[src/rtl/accel_pkg.sv]
// Shared types and helpers for the accelerometer sample scheduler.
package accel_pkg;

    localparam int AXIS_W = 16;

    typedef enum logic [2:0] {
        WAIT_INIT = 3'd0,
        IDLE      = 3'd1,
        REQ       = 3'd2,
        BUSY      = 3'd3,
        ACCUM     = 3'd4
    } sched_state_t;

    function automatic logic [7:0] sat_inc8(input logic [7:0] value);
        sat_inc8 = (value == 8'hFF) ? value : value + 8'd1;
    endfunction

endpackage

[src/rtl/axis_accumulator.sv]
// One axis of the box-car averager: sign-extends each sample into a running
// sum and yields the floor-divided block average when the block closes.
module axis_accumulator
    import accel_pkg::*;
#(
    parameter int AVG_LOG2 = 2
) (
    input  logic              clk,
    input  logic              rst_n,
    input  logic              add,
    input  logic              last,
    input  logic              clr,
    input  logic [AXIS_W-1:0] sample,
    output logic [AXIS_W-1:0] result
);
    localparam int ACC_W = AXIS_W + AVG_LOG2;

    logic signed [ACC_W-1:0] acc_r;
    logic signed [ACC_W-1:0] sum_s;

    assign sum_s  = acc_r + ACC_W'(signed'(sample));
    assign result = AXIS_W'(sum_s >>> AVG_LOG2);

    // Running sum; the closing sample of a block restarts it from zero.
    always_ff @(posedge clk or negedge rst_n) begin
        if (!rst_n) begin
            acc_r <= '0;
        end else if (clr) begin
            acc_r <= '0;
        end else if (add) begin
            acc_r <= last ? '0 : sum_s;
        end else begin
            acc_r <= acc_r;
        end
    end

endmodule

[src/rtl/accel_sample_scheduler.sv]
// Periodically fetches X/Y/Z from the ADXL345 controller, averages blocks of
// 2^AVG_LOG2 samples and offers each average on a valid/ready stream.
module accel_sample_scheduler
    import accel_pkg::*;
#(
    parameter int PERIOD_CYCLES  = 50000,
    parameter int AVG_LOG2       = 2,
    parameter int TIMEOUT_CYCLES = 4096
) (
    input  logic              clk,
    input  logic              rst_n,
    input  logic              enable,
    input  logic              adxl_busy,
    input  logic [AXIS_W-1:0] adxl_x,
    input  logic [AXIS_W-1:0] adxl_y,
    input  logic [AXIS_W-1:0] adxl_z,
    output logic              adxl_fetch,
    output logic [AXIS_W-1:0] out_x,
    output logic [AXIS_W-1:0] out_y,
    output logic [AXIS_W-1:0] out_z,
    output logic              out_valid,
    input  logic              out_ready,
    output logic [7:0]        overrun_count,
    output logic              timeout_err
);
    localparam int PER_W = $clog2(PERIOD_CYCLES);
    localparam int TMO_W = $clog2(TIMEOUT_CYCLES + 1);
    localparam int CNT_W = AVG_LOG2 + 1;
    localparam logic [PER_W-1:0] PER_LAST = PER_W'(PERIOD_CYCLES - 1);
    localparam logic [TMO_W-1:0] TMO_LAST = TMO_W'(TIMEOUT_CYCLES - 1);
    localparam logic [CNT_W-1:0] CNT_LAST = CNT_W'((1 << AVG_LOG2) - 1);

    sched_state_t      state_r;
    logic [PER_W-1:0]  period_r;
    logic [TMO_W-1:0]  tmo_r;
    logic [CNT_W-1:0]  cnt_r;
    logic              tick_pend_r;
    logic              discard_r;
    logic              enable_d_r;
    logic [AXIS_W-1:0] cap_x_r, cap_y_r, cap_z_r;
    logic [AXIS_W-1:0] res_x_s, res_y_s, res_z_s;
    logic              tick_s, go_req_s, acc_add_s, acc_last_s, acc_clr_s, load_s;

    // Tick, request and accumulate controls; a tick may start a request directly.
    always_comb begin
        tick_s     = enable && (period_r == PER_LAST);
        go_req_s   = (state_r == IDLE) && enable && (tick_pend_r || tick_s);
        acc_add_s  = (state_r == ACCUM) && enable && !discard_r;
        acc_last_s = (cnt_r == CNT_LAST);
        load_s     = acc_add_s && acc_last_s;
        acc_clr_s  = !enable && ((state_r == IDLE) || (state_r == ACCUM) ||
                                 ((state_r == WAIT_INIT) && !adxl_busy));
    end

    // Sample-rate period counter and the single-entry pending tick.
    always_ff @(posedge clk or negedge rst_n) begin
        if (!rst_n) begin
            period_r    <= '0;
            tick_pend_r <= 1'b0;
        end else if (!enable) begin
            period_r    <= '0;
            tick_pend_r <= 1'b0;
        end else begin
            period_r    <= tick_s ? '0 : period_r + PER_W'(1);
            tick_pend_r <= go_req_s ? 1'b0 : (tick_pend_r | tick_s);
        end
    end

    // Sequencer: fetch handshake, axis capture, timeout abort and sticky error.
    always_ff @(posedge clk or negedge rst_n) begin
        if (!rst_n) begin
            state_r     <= WAIT_INIT;
            adxl_fetch  <= 1'b0;
            tmo_r       <= '0;
            discard_r   <= 1'b0;
            enable_d_r  <= 1'b0;
            timeout_err <= 1'b0;
            cap_x_r     <= '0;
            cap_y_r     <= '0;
            cap_z_r     <= '0;
        end else begin
            enable_d_r <= enable;
            if (enable && !enable_d_r) begin
                timeout_err <= 1'b0;
            end else begin
                timeout_err <= timeout_err;
            end
            case (state_r)
                WAIT_INIT: begin
                    adxl_fetch <= 1'b0;
                    state_r    <= adxl_busy ? WAIT_INIT : IDLE;
                end
                IDLE: begin
                    if (go_req_s) begin
                        state_r    <= REQ;
                        adxl_fetch <= 1'b1;
                        tmo_r      <= '0;
                        discard_r  <= 1'b0;
                    end else begin
                        state_r <= IDLE;
                    end
                end
                REQ, BUSY: begin
                    // Disabling mid-transfer lets it finish but drops its result.
                    if (!enable) begin
                        discard_r <= 1'b1;
                    end
                    if (tmo_r == TMO_LAST) begin
                        state_r     <= WAIT_INIT;
                        adxl_fetch  <= 1'b0;
                        timeout_err <= 1'b1;
                    end else if ((state_r == REQ) && adxl_busy) begin
                        state_r    <= BUSY;
                        adxl_fetch <= 1'b0;
                        tmo_r      <= tmo_r + TMO_W'(1);
                    end else if ((state_r == BUSY) && !adxl_busy) begin
                        state_r <= ACCUM;
                        cap_x_r <= adxl_x;
                        cap_y_r <= adxl_y;
                        cap_z_r <= adxl_z;
                    end else begin
                        tmo_r <= tmo_r + TMO_W'(1);
                    end
                end
                ACCUM: begin
                    state_r <= IDLE;
                end
                default: begin
                    state_r    <= WAIT_INIT;
                    adxl_fetch <= 1'b0;
                end
            endcase
        end
    end

    // Samples accumulated in the current block.
    always_ff @(posedge clk or negedge rst_n) begin
        if (!rst_n) begin
            cnt_r <= '0;
        end else if (acc_clr_s || load_s) begin
            cnt_r <= '0;
        end else if (acc_add_s) begin
            cnt_r <= cnt_r + CNT_W'(1);
        end else begin
            cnt_r <= cnt_r;
        end
    end

    axis_accumulator #(.AVG_LOG2(AVG_LOG2)) u_acc_x (
        .clk(clk), .rst_n(rst_n), .add(acc_add_s), .last(acc_last_s),
        .clr(acc_clr_s), .sample(cap_x_r), .result(res_x_s)
    );
    axis_accumulator #(.AVG_LOG2(AVG_LOG2)) u_acc_y (
        .clk(clk), .rst_n(rst_n), .add(acc_add_s), .last(acc_last_s),
        .clr(acc_clr_s), .sample(cap_y_r), .result(res_y_s)
    );
    axis_accumulator #(.AVG_LOG2(AVG_LOG2)) u_acc_z (
        .clk(clk), .rst_n(rst_n), .add(acc_add_s), .last(acc_last_s),
        .clr(acc_clr_s), .sample(cap_z_r), .result(res_z_s)
    );

    // Output stream register: a load always wins, overwriting unread data counts.
    always_ff @(posedge clk or negedge rst_n) begin
        if (!rst_n) begin
            out_x         <= '0;
            out_y         <= '0;
            out_z         <= '0;
            out_valid     <= 1'b0;
            overrun_count <= 8'd0;
        end else if (load_s) begin
            out_x     <= res_x_s;
            out_y     <= res_y_s;
            out_z     <= res_z_s;
            out_valid <= 1'b1;
            if (out_valid && !out_ready) begin
                overrun_count <= sat_inc8(overrun_count);
            end
        end else if (out_ready) begin
            out_valid <= 1'b0;
        end else begin
            out_valid <= out_valid;
        end
    end

endmodule

[config.mk]
export PLATFORM = ihp-sg13g2
export DESIGN_NAME = accel_sample_scheduler
export DESIGN_NICKNAME = d
export VERILOG_FILES = /design/src/rtl/accel_pkg.sv /design/src/rtl/axis_accumulator.sv /design/src/rtl/accel_sample_scheduler.sv
export SDC_FILE = /design/constraint.sdc
export NUM_CORES = 1
export LEC_CHECK = 0
export ABC_AREA = 1
export ABC_CLOCK_PERIOD_IN_PS = 1950
export CAP_MARGIN = 25
export CORE_ASPECT_RATIO = 0.5
export CORE_UTILIZATION = 60
export CTS_BUF_LIST = sg13g2_buf_16
export CTS_CLUSTER_SIZE = 4
export DETAILED_ROUTE_END_ITERATION = 10
export DONT_BUFFER_PORTS = 1
export GPL_TIMING_DRIVEN = 0
export PLACE_DENSITY = 0.76
export REMOVE_ABC_BUFFERS = 1
export SLEW_MARGIN = 40
export SYNTH_ARGS = -nofsm -noshare
export SYNTH_HDL_FRONTEND = slang
export SYNTH_SLANG_ARGS = --single-unit
[constraint.sdc]
create_clock -name clk -period 1.95 [get_ports clk]
set_input_delay 0.0975 -clock clk [delete_from_list [all_inputs] [get_ports clk]]
set_output_delay 0.0975 -clock clk [all_outputs]
set_load 0.01 [all_outputs]
==> summary.md <==
| Metric | Value |
|---|---|
| R2R cell count | 29 |
| Placed Area | about 18,000 um2 |
| Net count, final | 1,436 |
| CTS max path bufs | 3 |
| Buf/Inv on CP | 13 |
| Chip width | around 280 um |
| Max incr delay on CP | approximately 0.19 ns |
| Leak pwr | around 0.64 uW |
| Rows | 32 |
| Total number of vias | ~8,600 |
| Final wirelength | between 30 and 40 mm |
| Register area share after synthesis | approximately 54% |
| Post-Layout Cell Count | 1,388 |
| Most frequent cells in the layout | 221 x nand2_1, 191 x dfrbpq_1, 156 x buf_1, 139 x inv_1, 96 x o21ai_1 |
| Ys Warns | 1 |
| R2R setup slack | -0.21 ns |
| Die area | ~44,000 um2 |
| Initial antenna violation count | 0 |
| Gr ovfl total | 0 |
| Post-route cell area | roughly 23,000 um2 |
| Critical-path top delay cell | dfrbpq_2 |
| CP Launch Type | register |
| Largest net degree at the start of global routing | approximately 170 |
| H-tree levels | 5 |
| CORE AREA | about 30,000 um2 |
| Global-route wire length before repair | 53.9 mm |
| Max-cap violations | 0 |
| Via/cell ratio | around 6.2 |
| DP Wirelength | 21.8 mm |
| Crit path depth | 29 |
| Post-Synthesis Cell Area | about 18,000 um2 |
| CP Class | register to register |
| Clock sink count | 199 |
| I/O Buffers | 0 |
| Hold Slack | -0.0515 ns |
| Distinct cells, synth | 31 |
| # diodes | 0 |
| Clock transition at path regs | about 0.020 ns |
| Max-fanout violation count | 1 |
| CP endpoint kind | register |
| Maximum VDD drop | 0.0104 V |
| Final clock skew | approximately 0.0057 ns |
| Placer Congestion | 0.462 |
| Pre-CTS setup slack | -0.411 ns |
| Die Y | 158 um |
| Largest delay contributor family on the critical path | simple AND/OR/NAND/NOR gates |
| DR pass1 iterations | 6 |
| Slew Viols, Final | 0 |
| Effective utilization at floorplan | 61.2% |
| RSZ-0062 raised after global routing | true |
| Wirelength per Cell | about 27 um |
| Power per cell area | approximately 700 nW/um2 |
| Status | finished with violations |
| CP arrival | around 2.3 ns |
| Most common cell after layout, fill and taps aside | nand2_1 |
| Cell count after synthesis | about 1,100 |
| Period Utilization, post-route | 111% |
| Hold Crit Class | input pin to async pin |
| #FFs+latches synth | ~200 |
| R2r startpoint | tmo_r[0] |
| Critical Path RT | 2.11 ns |
| Remaining DRCs | 0 |
| Share of layout cells above drive strength 1 | approximately 14% |
| Worst reg2reg path endpoint | tmo_r[2] |
| Tap cells | 0 |
| Critical Path Source | tmo_r[0] |
| Crit-path max FO | 8 |
| Gr usage total | between 10% and 20% |
| Clock root buffer | buf_16 |
| Avg Inst Size Synth | between 15 and 20 um2 |
| Worst-skew pair later-pin latency | roughly 0.29 ns |
| End of the critical path | tmo_r[2] |
| Failing checks | hold timing, fanout limit, setup timing |
| CTS tree | built |
| Boundary pin count | 112 |
| DRT iter0 DRCs | about 530 |
| Layout Area Growth over Synthesis | 27.3% |
| Placed instance count | between 1,000 and 1,500 |
| Final Hold Fails | between 50 and 60 |
| Vias in the first global route | roughly 8,000 |
| Routed Antenna Nets | 0 |
| Setup slack after layout | -0.214 ns |
| Worst slew pin tran | about 0.27 ns |
| Endpoints failing setup | just under 80 |
| Slew HR | approximately nine tenths |
| Fin crit period | around 2.2 ns |
| Number of CTS-inserted buffers | a little under 50 |
| Max Freq | 0.462 GHz |
[how the worst min path moves through the flow]
stage / cells past startpoint / endpoint / start
final: 0 / u_acc_z.acc_r[15] / rst_n
after floorplan: 0 / enable_d_r / enable
after detailed placement: 0 / enable_d_r / enable
after global placement: 0 / enable_d_r / enable
after CTS: 0 / u_acc_z.acc_r[15] / rst_n
after global routing: 0 / u_acc_z.acc_r[15] / rst_n
[Yosys cell counts, drive strengths merged]
| cell type | n | share of area [%] |
|---|---|---|
| nand2 | 272 | 11 |
| dfrbpq | 199 | 54 |
| inv | 148 | 4.6 |
| o21ai | 96 | 4.8 |
| nor2 | 81 | 3.5 |
| mux2 | 65 | 6.5 |
| nand3 | 51 | 2.5 |
| a21oi | 34 | 1.7 |
| buf | 31 | 2.4 |
| xnor2 | 30 | 2.4 |
| xor2 | 30 | 2.4 |
| nand2b | 28 | 1.4 |
| nor3 | 25 | 1.3 |
| nor2b | 12 | 0.60 |
| nand4 | 9 | 0.54 |
| nand3b | 4 | 0.28 |
| a21o | 1 | 0.070 |
| and3 | 1 | 0.070 |
| nor4 | 1 | 0.060 |
| or2 | 1 | 0.050 |
| or3 | 1 | 0.070 |
[routing by layer]
layer / part of all wire, % / track usage [%] / wire length [um] / up-vias
Metal1: - / - / - / 4259
Metal2: 57 / 28.5 / 21000 / 4022
Metal3: 37 / 13.7 / 13800 / 357
Metal4: 6.3 / 0.327 / 2340 / 0
Metal5: 0 / 0 / 0 / -
[final cells by class]
class	instances	area [um2]
Fill cell	1059	6560
Multi-Input combinational cell	742	7400
Sequential cell	199	9760
Clock inverter	7	38.1
Clock buffer	49	2220
Inverter	148	838
Timing Repair Buffer	243	2900
[cell families after synthesis]
logic type | count (synthesis) | synth area share, %
buf+inv | 179 | 6.95
xor+xnor | 60 | 4.79
mux | 65 | 6.48
flops | 199 | 53.6
simple gates | 486 | 21.7
compound gates | 131 | 6.55
[registers in the layout, indices dropped and copies added, names as in the netlist, 3 cells and up]
register and cells:
u_acc_x.acc_r 18, u_acc_y.acc_r 18, u_acc_z.acc_r 18, cap_x_r 16, cap_y_r 16, cap_z_r 16
out_x 16, out_y 16, out_z 16, period_r 16, tmo_r 13, overrun_count 8
cnt_r 3, state_r 3
[through the flow]
step / hold WS, ns / setup TNS (ns) / total power, uW / utilization, %
floorplan: 0.130 / -125.21 / 8980 / -
global placement: 0.131 / -326.21 / 9430 / 59.8
detailed placement: 0.131 / -17.52 / 9610 / 60.8
CTS: 0.00576 / 0 / 15000 / 73.9
global route: 0.0379 / -23.60 / 16400 / 77.9
finish: -0.0515 / -9.57 / 15800 / 77.9
[timing repair]
action,4_1_cts,5_1_grt
pin swaps,8,46
hold buffers,52,0
setup endpoints to repair,97,140
resized for setup,36,101
setup buffers,85,84
endpoints found under the hold margin,85,0
[where the power goes]
part	switching, uW	internal, uW
sequential	396	6660
combinational	1940	1660
clock	1460	3650
Power figures use the tool's default switching activity.
